===== src/rtl/capture_pkg.sv =====
// capture_pkg: shared state encoding, host command bytes and byte-select
// encodings for the capture sequencer. Build macro CAPTURE_SEQ_HEADER_EN
// (used by capture_sequencer) enables the HDR0/HDR1 sync-byte states.
package capture_pkg;

    typedef enum logic [2:0] {
        IDLE    = 3'd0,
        LOG     = 3'd1,
        HDR0    = 3'd2,
        HDR1    = 3'd3,
        SEND_HI = 3'd4,
        SEND_LO = 3'd5,
        WAIT_TX = 3'd6,
        ADV     = 3'd7
    } state_t;

    localparam logic [7:0] CMD_START = 8'h53;  // 'S'
    localparam logic [7:0] CMD_DUMP  = 8'h44;  // 'D'
    localparam logic [7:0] CMD_ABORT = 8'h58;  // 'X'

    localparam logic [1:0] SEL_LO   = 2'd0;
    localparam logic [1:0] SEL_HI   = 2'd1;
    localparam logic [1:0] SEL_HDR0 = 2'd2;
    localparam logic [1:0] SEL_HDR1 = 2'd3;

    // Bytes the datapath mux emits for SEL_HDR0 / SEL_HDR1.
    localparam logic [7:0] HDR_BYTE0 = 8'hA5;
    localparam logic [7:0] HDR_BYTE1 = 8'h5A;

    function automatic logic is_send_state(input state_t s);
        return (s == HDR0) || (s == HDR1) || (s == SEND_HI) || (s == SEND_LO);
    endfunction

    function automatic logic [1:0] sel_for(input state_t s);
        case (s)
            HDR0:    return SEL_HDR0;
            HDR1:    return SEL_HDR1;
            SEND_HI: return SEL_HI;
            default: return SEL_LO;
        endcase
    endfunction

    // State entered once the byte sent from state s has completed.
    function automatic state_t after_byte(input state_t s);
        case (s)
            HDR0:    return HDR1;
            HDR1:    return SEND_HI;
            SEND_HI: return SEND_LO;
            default: return ADV;
        endcase
    endfunction

endpackage


===== src/rtl/tx_byte_handshake.sv =====
// tx_byte_handshake: turns a 'go' request into a single tx_send strobe and
// reports 'done' once the transmitter has gone busy (tx_ready low) and idle
// again. Standalone so other byte senders can reuse it.
module tx_byte_handshake (
    input  logic clk,
    input  logic reset,
    input  logic go,
    input  logic tx_ready,
    output logic tx_send,
    output logic done
);

    typedef enum logic [1:0] {
        HS_IDLE      = 2'd0,
        HS_WAIT_LOW  = 2'd1,
        HS_WAIT_HIGH = 2'd2
    } hs_state_t;

    hs_state_t state, state_nxt;

    // State register with synchronous reset.
    always_ff @(posedge clk) begin
        // NOTE: sequential state uses non-blocking assignment so every flop
        // samples pre-edge values, independent of process ordering.
        if (reset) state <= HS_IDLE;
        else       state <= state_nxt;
    end

    // Strobe tx_send only into an idle transmitter, then wait low->high.
    always_comb begin
        // NOTE: every output of this block is defaulted first, so no path
        // leaves a variable unassigned and no latch is inferred.
        state_nxt = state;
        tx_send   = 1'b0;
        done      = 1'b0;
        case (state)
            HS_IDLE: begin
                if (go && tx_ready) begin
                    tx_send   = 1'b1;
                    state_nxt = HS_WAIT_LOW;
                end
            end
            HS_WAIT_LOW: begin
                if (!tx_ready) state_nxt = HS_WAIT_HIGH;
            end
            HS_WAIT_HIGH: begin
                if (tx_ready) begin
                    done      = 1'b1;
                    state_nxt = HS_IDLE;
                end
            end
            default: state_nxt = HS_IDLE;
        endcase
    end

endmodule


===== src/rtl/capture_sequencer.sv =====
// capture_sequencer: decodes host command bytes, gates data_logging for a
// fixed sample count and streams buffered 16-bit samples out high byte first.
// Define CAPTURE_SEQ_HEADER_EN to prefix each dump with sync bytes A5 5A.
module capture_sequencer
    import capture_pkg::*;
#(
    parameter int SAMPLE_COUNT = 1024,
    parameter int CNT_W        = 11
) (
    input  logic       clk,
    input  logic       reset,
    input  logic       rx_ready,
    input  logic [7:0] rx_data,
    input  logic       tx_ready,
    input  logic       sample_valid,
    input  logic       buf_empty,
    output logic       data_logging,
    output logic       buf_rd,
    output logic       txing,
    output logic [1:0] word_to_send_sel,
    output logic       tx_send,
    output logic       busy
);

    localparam logic [CNT_W-1:0] LAST    = CNT_W'(SAMPLE_COUNT);
    localparam logic [CNT_W-1:0] CNT_ONE = CNT_W'(1);

`ifdef CAPTURE_SEQ_HEADER_EN
    localparam state_t FIRST_SEND = HDR0;
`else
    localparam state_t FIRST_SEND = SEND_HI;
`endif

    state_t           state, state_nxt;
    state_t           after_tx, after_tx_nxt;
    logic [CNT_W-1:0] sample_cnt, sample_cnt_nxt;
    logic [CNT_W-1:0] word_cnt, word_cnt_nxt;
    logic             abort_pending, abort_pending_nxt;
    logic             abort_hit, abort_seen;
    logic             hs_go, hs_done;
    logic             data_logging_q, txing_q;
    logic [1:0]       sel_q;

    assign abort_hit  = rx_ready && (rx_data == CMD_ABORT);
    assign abort_seen = abort_pending || abort_hit;

    tx_byte_handshake u_tx_hs (
        .clk      (clk),
        .reset    (reset),
        .go       (hs_go),
        .tx_ready (tx_ready),
        .tx_send  (tx_send),
        .done     (hs_done)
    );

    // State, counters and registered outputs.
    always_ff @(posedge clk) begin
        if (reset) begin
            state          <= IDLE;
            after_tx       <= IDLE;
            sample_cnt     <= '0;
            word_cnt       <= '0;
            abort_pending  <= 1'b0;
            data_logging_q <= 1'b0;
            txing_q        <= 1'b0;
            sel_q          <= SEL_LO;
        end else begin
            state          <= state_nxt;
            after_tx       <= after_tx_nxt;
            sample_cnt     <= sample_cnt_nxt;
            word_cnt       <= word_cnt_nxt;
            abort_pending  <= abort_pending_nxt;
            data_logging_q <= (state_nxt == LOG);
            if (state_nxt == IDLE) txing_q <= 1'b0;
            else if (tx_send)      txing_q <= 1'b1;
            // Select is loaded on entry to a send state and held until the next.
            if (is_send_state(state_nxt)) sel_q <= sel_for(state_nxt);
        end
    end

    // Next-state, counter updates and strobes.
    always_comb begin
        state_nxt         = state;
        after_tx_nxt      = after_tx;
        sample_cnt_nxt    = sample_cnt;
        word_cnt_nxt      = word_cnt;
        abort_pending_nxt = abort_pending || abort_hit;
        hs_go             = 1'b0;
        buf_rd            = 1'b0;

        case (state)
            IDLE: begin
                abort_pending_nxt = 1'b0;
                if (rx_ready && rx_data == CMD_START) begin
                    state_nxt      = LOG;
                    sample_cnt_nxt = '0;
                end else if (rx_ready && rx_data == CMD_DUMP) begin
                    state_nxt    = FIRST_SEND;
                    word_cnt_nxt = '0;
                end
            end

            LOG: begin
                abort_pending_nxt = 1'b0;
                // A final-count sample still counts even if an abort coincides.
                if (sample_valid) begin
                    sample_cnt_nxt = sample_cnt + CNT_ONE;
                    if (sample_cnt_nxt == LAST) state_nxt = IDLE;
                end
                if (abort_hit) state_nxt = IDLE;
            end

`ifdef CAPTURE_SEQ_HEADER_EN
            HDR0, HDR1,
`endif
            SEND_HI, SEND_LO: begin
                if (abort_seen) begin
                    state_nxt = IDLE;
                end else if (state == SEND_HI && buf_empty) begin
                    state_nxt = IDLE;
                end else begin
                    hs_go = 1'b1;
                    if (tx_send) begin
                        state_nxt    = WAIT_TX;
                        after_tx_nxt = after_byte(state);
                    end
                end
            end

            WAIT_TX: begin
                // A completed low byte finishes the word, so it still advances.
                if (hs_done) begin
                    if (abort_seen && after_tx != ADV) state_nxt = IDLE;
                    else                               state_nxt = after_tx;
                end
            end

            ADV: begin
                buf_rd       = 1'b1;
                word_cnt_nxt = word_cnt + CNT_ONE;
                if (word_cnt_nxt == LAST || buf_empty || abort_seen) state_nxt = IDLE;
                else                                                 state_nxt = SEND_HI;
            end

            default: state_nxt = IDLE;
        endcase
    end

    assign data_logging     = data_logging_q;
    assign txing            = txing_q;
    assign word_to_send_sel = sel_q;
    assign busy             = (state != IDLE);

endmodule

===== config.mk =====
export PLATFORM = asap7
export DESIGN_NAME = capture_sequencer
export DESIGN_NICKNAME = d
export VERILOG_FILES = /design/src/rtl/capture_pkg.sv /design/src/rtl/tx_byte_handshake.sv /design/src/rtl/capture_sequencer.sv
export SDC_FILE = /design/constraint.sdc
export NUM_CORES = 1
export LEC_CHECK = 0
export BUFFER_PORTS_ARGS = -buffer_cell BUFx3_ASAP7_75t_R
export CORE_MARGIN = 1.2
export CORE_UTILIZATION = 53
export CORNER = WC
export CTS_CLUSTER_SIZE = 12
export DETAILED_ROUTE_END_ITERATION = 16
export PLACE_DENSITY = 0.77
export SKIP_LAST_GASP = 1
export SYNTH_ARGS = -nofsm -noshare
export SYNTH_HDL_FRONTEND = slang
export SYNTH_SLANG_ARGS = --single-unit

===== constraint.sdc =====
# times in ps, capacitances in fF
create_clock -name clk -period 430 [get_ports clk]
set_input_delay 43 -clock clk [delete_from_list [all_inputs] [get_ports clk]]
set_output_delay 43 -clock clk [all_outputs]
set_load 5 [all_outputs]

---- Word level (Yosys, flattened, before mapping) ----
Index checks and enable logic that the tools add are counted.
operators by class
  $add $sub $neg .......................... 2
  equal/unequal tests ..................... 27
  muxes and demuxes ....................... 32
  bitwise operators ....................... 2
  reduce and logical (&&, ||, !) cells .... 25
operators with widths
  cell                     number
  $mux W11                 4
  $pmux W11 S2             2
  $mux W3                  11
  $eq A8 B7 Y1 const B     3
  $add A11 B1 Y11 const B  2
  $eq A11 B11 Y1 const B   2
  $eq A3 B3 Y1 const B     6
  $pmux W3 S5              1
  $eq A3 B2 Y1 const B     4
  $ne A2 B2 Y1 const B     6
  $pmux W2 S3              2
  $pmux W3 S3              1
  $reduce_and A3 Y1        3
  $mux W1                  8
  $eq A3 B1 Y1 const B     2
  $logic_and A1 B1 Y1      6
  $logic_not A3 Y1         2
  $logic_or A1 B1 Y1       6
  $mux W2                  3
  $reduce_and A4 Y1        1
  $reduce_bool A2 Y1       2
  $reduce_or A2 Y1         2
  $ne A3 B3 Y1 const B     1
  $reduce_bool A3 Y1       1
  6 further kinds          7
word-level totals
  bits in registers ....................... 35
  output and inout bits ................... 7
  word-level logic and storage cells ...... 97

---- Logic depth before layout (Yosys ltp) ----
Gate-level depths: netlist (run 1).
  depth after elaboration ................. 16
  mapped depth ............................ 10

---- Cells and area by module ----
Synthesis (run 1) repeated with hierarchy kept, for this count alone.
unflattened totals
  cell total of the unflattened synthesis .. 229
  area, all modules ....................... 28.125 sq um
by module, submodules not included
  module             instances  cells an instance  area an instance (sq um)  seq. area each (sq um)
  capture_sequencer  1          216                26.565                    9.623
  tx_byte_handshake  1          13                 1.560                     0.583

---- Worst setup path before layout (run 1) ----
No wires, ideal clock.
  path kind ............................... flip-flop to flip-flop
  start ................................... register state[1]
  end ..................................... register txing_q, in the netlist txing
  library setup time ...................... 27.6 ps
  data arrival time ....................... 468.8 ps
  required time ........................... 402.4 ps
  setup slack ............................. -66.4 ps
  cell stages (with the launch flop) ...... 9
  path buffers ............................ 2
  clock period less this slack ............ 496.4 ps
  cell sequence ........................... DFFHQNx1 NAND3x2 OR5x1 OR5x1 AND4x1 BUFx3 NAND2x1 OA211x2 BUFx2
on the way
  word-level cells in the longest chain between the ends .. 14
  elaborated cells between the ends (all ways) .. 26
  classes of those cells .................. eq/ne (5); mux (15); reduce/logical (6)
ends and longest elaborated chain
  item                               line                                               source
  from (decl)                        capture_sequencer.sv:34                            state_t state, state_nxt;
  from (signal assigned)             capture_sequencer.sv:68                            state <= state_nxt;
  $eq A3 B3 Y1                       capture_sequencer.sv:91, capture_sequencer.sv:119
  $logic_and A1 B1 Y1                capture_sequencer.sv:119                           end else if (state == SEND_HI && buf_empty) begin
  $mux W1                            capture_sequencer.sv:119
  $mux W1                            capture_sequencer.sv:117                           if (abort_seen) begin
  $mux W1                            capture_sequencer.sv:91                            case (state)
  $logic_and A1 B1 Y1                tx_byte_handshake.sv:38                            if (go && tx_ready) begin
  $mux W1                            tx_byte_handshake.sv:38
  $mux W1                            tx_byte_handshake.sv:36                            case (state)
  $mux W3                            capture_sequencer.sv:123                           if (tx_send) begin
  $mux W3                            capture_sequencer.sv:119
  $mux W3                            capture_sequencer.sv:117
  $pmux W3 S5                        capture_sequencer.sv:91
  $logic_not A3 Y1                   capture_sequencer.sv:74                            if (state_nxt == IDLE) txing_q <= 1'b0;
  $reduce_or A2 Y1 (no source line)  -
  to (signal assigned)               capture_sequencer.sv:65                            txing_q <= 1'b0;
  to (signal assigned)               capture_sequencer.sv:74
  to (signal assigned)               capture_sequencer.sv:75                            else if (tx_send) txing_q <= 1'b1;
  to (decl)                          capture_sequencer.sv:41                            logic data_logging_q, txing_q;
Parallel ways exist; a longest one is shown, timed or not.
A chain may end at the register's enable or synchronous reset.

---- Final worst setup path (run 1) ----
  start ................................... register sample_cnt[6]
  end ..................................... register sel_q[0], in the netlist word_to_send_sel[0]
on the way
  word-level cells in the longest chain between the ends .. 10
  elaborated cells between the ends (all ways) .. 14
  classes of those cells .................. add/sub (1); eq/ne (5); mux (5); reduce/logical (3)
ends and longest elaborated chain
  item                             line                                  source
  from (decl)                      capture_sequencer.sv:36               logic [CNT_W-1:0] sample_cnt, sample_cnt_nxt;
  from (signal assigned)           capture_sequencer.sv:70               sample_cnt <= sample_cnt_nxt;
  $add A11 B1 Y11 (*)              capture_sequencer.sv:107              sample_cnt_nxt = sample_cnt + CNT_ONE;
  $eq A11 B11 Y1 (*)               capture_sequencer.sv:108              if (sample_cnt_nxt == LAST) state_nxt = IDLE;
  $mux W3 (*)                      capture_sequencer.sv:108
  $mux W3 (*)                      capture_sequencer.sv:106              if (sample_valid) begin
  $mux W3 (*)                      capture_sequencer.sv:110              if (abort_hit) state_nxt = IDLE;
  $pmux W3 S5 (*)                  capture_sequencer.sv:91
  $eq A3 B2 Y1                     capture_pkg.sv:31, capture_pkg.sv:35
  $logic_or A1 B1 Y1 (3 in a row)  capture_pkg.sv:31                     return (s == HDR0) || (s == HDR1) || (s == SEND_HI) || (s == SEND_LO);
  to (signal assigned)             capture_sequencer.sv:77               if (is_send_state(state_nxt)) sel_q <= sel_for(state_nxt);
  to (decl)                        capture_sequencer.sv:42               logic [1:0] sel_q;
Mark *: on every way between the ends. The rest lies on a longest branch, timed or not.

==> results of run 1 <==
==> area by class of cell <==
type / instances / area (um2)
fill: 257 / 12.4
sequential: 35 / 10.2
multi-input combinational: 151 / 16.1
inverter: 33 / 1.53
clock buffer: 7 / 0.685
tap: 52 / 1.52
timing repair buffer: 103 / 8.38
==> per-layer routing <==
metal	routed length (um)	track usage (%)
M2	226	16.1
M3	304	15.2
M4	41	2.60
M5	14	2.26
M6	0	0
M7	0	0
==> report_power, final <==
group          internal (W)  switching (W)
clock             0.0000202      0.0000249
combinational    0.00000364     0.00000393
sequential        0.0000753   0.0000000213
==> repair_timing <==
action / in CTS / in global routing
pin swaps: 12 / 9
setup buffers: 9 / 9
resized for setup: 10 / 8
setup endpoints to repair: 23 / 27
hold endpoints to repair: 2 / 0
hold buffers: 1 / 0
==> logic make-up after synthesis <==
kind of cell / Yosys count
compound gates: 48
flops: 35
buf+inv: 43
fa+ha+maj: 1
simple gates: 98
xor+xnor: 4
==> how the worst max path moves through the flow <==
stage                     slack, ps  cells after the start          start             endpoint
after floorplan                 -51                      8       state[1]                txing
after global placement          -28                      8       state[0]  word_to_send_sel[0]
after detailed placement        -32                      8       state[0]  word_to_send_sel[0]
after CTS                       -33                      6  sample_cnt[5]  word_to_send_sel[0]
after global routing            -52                     10       state[2]  word_to_send_sel[0]
final                           -43                      6  sample_cnt[6]  word_to_send_sel[0]
==> critical path, stage by stage (launching register included) <==
cell,delay [ps]
DFFHQNx1,92
OR4x1,66
OR5x1,73
OA211x2,55
OR4x1,78
AND2x2,42
AO222x2,63
==> synthesized netlist by cell type, drive strengths merged <==
master and instances:
NAND3 1, XOR2 2, MAJ 1, AOI21 10
NOR2 14, OAI22 1, OR3 19, OAI21 8
DFFHQN 35, BUF 10, INV 33, AO222 1
NAND2 16, AO221 6, AO21 7, OA21 8
OR5 5, AND4 3, AOI211 1, OR2 7
AOI221 1, NOR3 2, OR4 11, AND3 10
AND2 10, XNOR2 2, OA211 5
==> per-stage QoR <==
stage          setup slack (ps)  utilization (%)
4_1_cts                   -32.8             73.4
6_report                  -43.3             75.6
3_5_place_dp              -32.3             69.9
5_1_grt                   -52.0             75.6
3_3_place_gp              -28.3             69.9
2_1_floorplan             -50.7                -
==> sequential cells by signal, summed over array words and instances, names as in the netlist <==
name	flops
u_tx_hs.state	2
word_to_send_sel	2
data_logging	1
txing	1
after_tx	3
abort_pending	1
word_cnt	11
sample_cnt	11
state	3
==> flow_summary.json, run 1 <==
{
  "synth-warning-count": 1,
  "post_synth_instance_area_um2": 28.3,
  "finalWeightedCongestion": 0.546,
  "drive_above_1_share_pct": 46.8,
  "power.density_nw_per_um2": 3350,
  "worstHoldPathType": "in2reg",
  "clock_skew_ps": 7.24,
  "ys_seq_area_share_pct": 36.1,
  "whs_ps": 11.8,
  "synth_area_per_cell_um2": 0.124,
  "synth_top_area_cell": "DFFHQNx1",
  "timing_worst_slew_pin_value_ps": 157,
  "boundaryPins": 21,
  "port_buffers": 20,
  "failing_checks": "setup timing",
  "insertion_delay_of_the_later_clocked_pin_in_the_worst_skew_pair_ps": 78,
  "max-cap-violations": 0,
  "layout.cells.most_common_list": "70 x BUFx2, 35 x DFFHQNx1, 32 x BUFx3",
  "cts_num_sinks": 35,
  "synth-simple-area-share_pct": 32.8,
  "antenna-diode-count": 0,
  "numPlacedInstances": 355,
  "floorplan.die.width_um": 9.71,
  "syn-instance-count": 229,
  "cts-buffers-inserted": 5,
  "rsz0062_at_grt": "yes",
  "worstHoldPathCells": 4,
  "place_hpwl_um": 415,
  "worstHoldEndpoint": "u_tx_hs.state[1]",
  "row_count": 26,
  "via_count": 2386,
  "htree_num_levels": 2,
  "final_net_count": 343,
  "max-vdd-ir-drop_mv": 1.40,
  "status": "finished with violations",
  "grt_pass1_vias": 2245,
  "origin_of_the_worst_min_delay_path": "tx_ready",
  "detailedRoute.firstPassIterationCount": 4,
  "timing.setup.tns_ps": -437,
  "final_min_period_over_clock_period_pct": 110,
  "worstSetupStartpointType": "flip-flop",
  "drt-wirelength-per-cell_um": 1.54,
  "synth_compound_gate_area_share_pct": 20.1,
  "finalSetupViolations": 27,
  "timing.setup.critical_path_class": "reg2reg",
  "dpl_cell_area_um2": 35.5,
  "timing_max_transition_violations_final": 0,
  "drt_first_iter_violations": 30,
  "first_pass_grt_wire_length_um": 954,
  "combinational_family_with_the_most_area_after_synthesis": "simple AND/OR/NAND/NOR gates",
  "clock_tree.root_cell": "BUFx2",
  "largest_net_degree_at_the_start_of_global_routing": 18,
  "post_drt_via_cell_ratio": 6.26,
  "worst-endpoint-arrival_ps": 549,
  "path_max_fanout": 4,
  "grt_util_all_layers_pct": 7.47,
  "total_power_w": 0.000129,
  "initial_core_util_pct": 55.7,
  "endpoint_kind": "flip-flop",
  "core_region_area_um2": 50.8,
  "wl_um": 587,
  "die_h_um": 9.71,
  "cell_count_of_the_worst_reg_to_reg_path": 6,
  "synth_cell_type_count": 32,
  "timing.rr.end": "word_to_send_sel[0]",
  "finish.instance_area_um2": 38.4,
  "timing_hold_violations_final": 0,
  "detail-route-antenna-nets": 0,
  "r2r-start": "sample_cnt[6]",
  "synth_seq_cells": 35,
  "post_synthesis_net_count": 243,
  "finalWorstPathRequiredPeriod_ps": 473,
  "tritoncts_clock_tree": "built",
  "total_leakage_power_nw": 589,
  "timing.fmax_mhz": 2110,
  "final_global_route_overflow_total": 0,
  "dieArea_um2": 94.2,
  "clock_transition_at_the_register_clock_pins_on_the_worst_setup_and_hold_paths_after_cts_ps": 51,
  "synthTopCellsByArea": "DFFHQNx1 36%, OR3x1 5.9%, NAND2x1 4.9%",
  "timing.critical_path.required_ps": 505,
  "setup_slack_ps": -43.3,
  "instances_no_fill": 381,
  "synth_largest_type_area_fraction_pct": 36.1,
  "fraction_of_the_mapped_netlist_area_in_adder_cells_pct": 0.464,
  "slew-limit-headroom_pct": 51.0,
  "cts_max_path_buffers": 2,
  "mostFrequentLayoutCell": "BUFx2",
  "xor_xnor_cell_area_share_of_the_yosys_netlist_pct": 2.32,
  "ff2ff_setup_slack_ps": -43,
  "area_delta_synth_final_pct": 35.8,
  "remaining_drc_errors": 0
}
Note: power is estimated with default switching activity, not from simulation.
==> run 2, diff against run 1 <==
CORE_UTILIZATION = 59   (was 53)
PLACE_DENSITY = 0.81   (was 0.77)
SETUP_SLACK_MARGIN = 15.0   (was default)
clock period = 483 ps   (was 430 ps; I/O delays follow)
==> run 2 against run 1 <==
  * Hold slack got worse by 4.5 ps
  * Die area fell by 7.7%
  * Sequential power fell by 11%
  * Non-clock buffer count fell by 43
  * The flow now finishes without violations
  * Combinational power fell by 25%
==> flow_summary.json, run 2 (same netlist as run 1, synthesis figures left out) <==
{
  "worstSetupStartpointType": "flip-flop",
  "grt_util_all_layers_pct": 7.57,
  "core_region_area_um2": 46.3,
  "rsz0062_at_grt": "yes",
  "timing.setup.tns_ps": 0,
  "cts-buffers-inserted": 5,
  "clock_tree.root_cell": "BUFx2",
  "final_global_route_overflow_total": 0,
  "largest_net_degree_at_the_start_of_global_routing": 19,
  "dpl_cell_area_um2": 32.6,
  "path_cells": "OR4x1 -> OR5x1 -> OA211x2 -> OR4x1 -> AND2x2 -> AO222x2",
  "initial_core_util_pct": 61.1,
  "timing.critical_path.depth": 6,
  "status": "completed",
  "layout_top_registers": "sample_cnt: 11 flops, word_cnt: 11 flops",
  "final_min_period_over_clock_period_pct": 95.9,
  "die_h_um": 9.32,
  "finalWeightedCongestion": 0.513,
  "timing.critical_path.required_ps": 559,
  "final_net_count": 300,
  "clock_transition_at_the_register_clock_pins_on_the_worst_setup_and_hold_paths_after_cts_ps": 57,
  "origin_of_the_worst_min_delay_path": "reset",
  "wl_um": 523,
  "setup_slack_ps": 19.7,
  "timing_worst_slew_pin_value_ps": 160,
  "cts_max_path_buffers": 2,
  "tritoncts_clock_tree": "built",
  "power.density_nw_per_um2": 3700,
  "timing_hold_violations_final": 0,
  "floorplan.die.width_um": 9.32,
  "total_leakage_power_nw": 500,
  "drt_first_iter_violations": 36,
  "critical_path.startpoint": "sample_cnt[2]",
  "crit_family": "simple AND/OR/NAND/NOR gates",
  "max-vdd-ir-drop_mv": 1.23,
  "cell_count_of_the_worst_reg_to_reg_path": 6,
  "timing.setup.critical_path_class": "reg2reg",
  "timing_max_transition_violations_final": 0,
  "boundaryPins": 21,
  "worstHoldPathType": "in2reg",
  "crit_end": "word_to_send_sel[0]",
  "cp_num_buf_inv": 0,
  "detail-route-antenna-nets": 0,
  "post_drt_via_cell_ratio": 6.49,
  "first_pass_grt_wire_length_um": 873,
  "htree_num_levels": 2,
  "worstHoldPathCells": 2,
  "drive_above_1_share_pct": 37.6,
  "critical-path-top-cell-by-count": "OR4x1",
  "timing.fmax_mhz": 2160,
  "clock_skew_ps": 10.1,
  "antenna-diode-count": 0,
  "dieArea_um2": 86.9,
  "row_count": 25,
  "finalWorstPathRequiredPeriod_ps": 463,
  "cts_num_sinks": 35,
  "insertion_delay_of_the_later_clocked_pin_in_the_worst_skew_pair_ps": 80,
  "remaining_drc_errors": 0,
  "timing.rr.end": "word_to_send_sel[0]",
  "finish.instance_area_um2": 35.0,
  "max-cap-violations": 0,
  "r2r-start": "sample_cnt[2]",
  "slew-limit-headroom_pct": 50.0,
  "grt_pass1_vias": 2064,
  "port_buffers": 20,
  "cpPeakStageDelay_ps": 95,
  "finalSetupViolations": 0,
  "via_count": 2188,
  "endpoint_kind": "flip-flop",
  "area_delta_synth_final_pct": 23.9,
  "drt-wirelength-per-cell_um": 1.55,
  "path_max_fanout": 3,
  "slowest_stage": "DFFHQNx1",
  "ff2ff_setup_slack_ps": 20,
  "layout.cells.most_common_list": "35 x DFFHQNx1, 35 x BUFx2, 30 x INVx1",
  "place_hpwl_um": 379,
  "detailedRoute.firstPassIterationCount": 4,
  "worst-endpoint-arrival_ps": 539,
  "worst_setup_slack_after_placement_ps": 14.5
}
-- run 2: routing by layer --
metal	GRT usage (%)	wire, um	vias up
M1	-	-	903
M2	16.5	198	1144
M3	15.1	259	128
M4	3.12	54	13
M5	2.13	11	0
M6	0	0	0
M7	0	0	-
-- run 2: area by class of cell --
cell class	count	area, um2
fillers	234	11.3
well taps	50	1.46
clock buffers	8	1.08
repair buffers	60	4.94
flip-flops and latches	35	10.2
multi-input cells	151	15.8
inverters	33	1.53
-- run 2: how the worst min path moves through the flow --
stage	endpoint	slack, ps
2_1_floorplan	u_tx_hs.state[0]	52
3_3_place_gp	u_tx_hs.state[0]	82
3_5_place_dp	u_tx_hs.state[0]	83
4_1_cts	sample_cnt[9]	8
5_1_grt	sample_cnt[9]	5
6_report	word_cnt[1]	7
-- run 2: timing repair --
action	in CTS	in global routing
endpoints found under the hold margin	2	0
gates resized for setup	4	14
setup buffers	8	5
gates cloned	0	0
setup endpoints to repair	4	7
pin swaps	4	9
hold buffers	1	0
-- run 2: stage by stage --
stage	instances	power, W	hold WS [ps]	util (%)
2_1_floorplan	229	0.0000732	52.5	-
3_3_place_gp	315	0.0000758	82.2	70.4
3_5_place_dp	315	0.0000759	82.6	70.4
4_1_cts	332	0.000129	8.42	74.2
5_1_grt	337	0.000132	4.56	75.7
6_report	337	0.000129	7.28	75.7
-- run 2: where the power goes --
part	total [W]	switching, W	leakage [nW]	internal (W)
logic	0.00000603	0.00000313	392	0.00000250
clock network	0.0000563	0.0000235	19.8	0.0000328
registers	0.0000671	0.0000000152	87.5	0.0000670
total	0.000129	0.0000266	500	0.000102
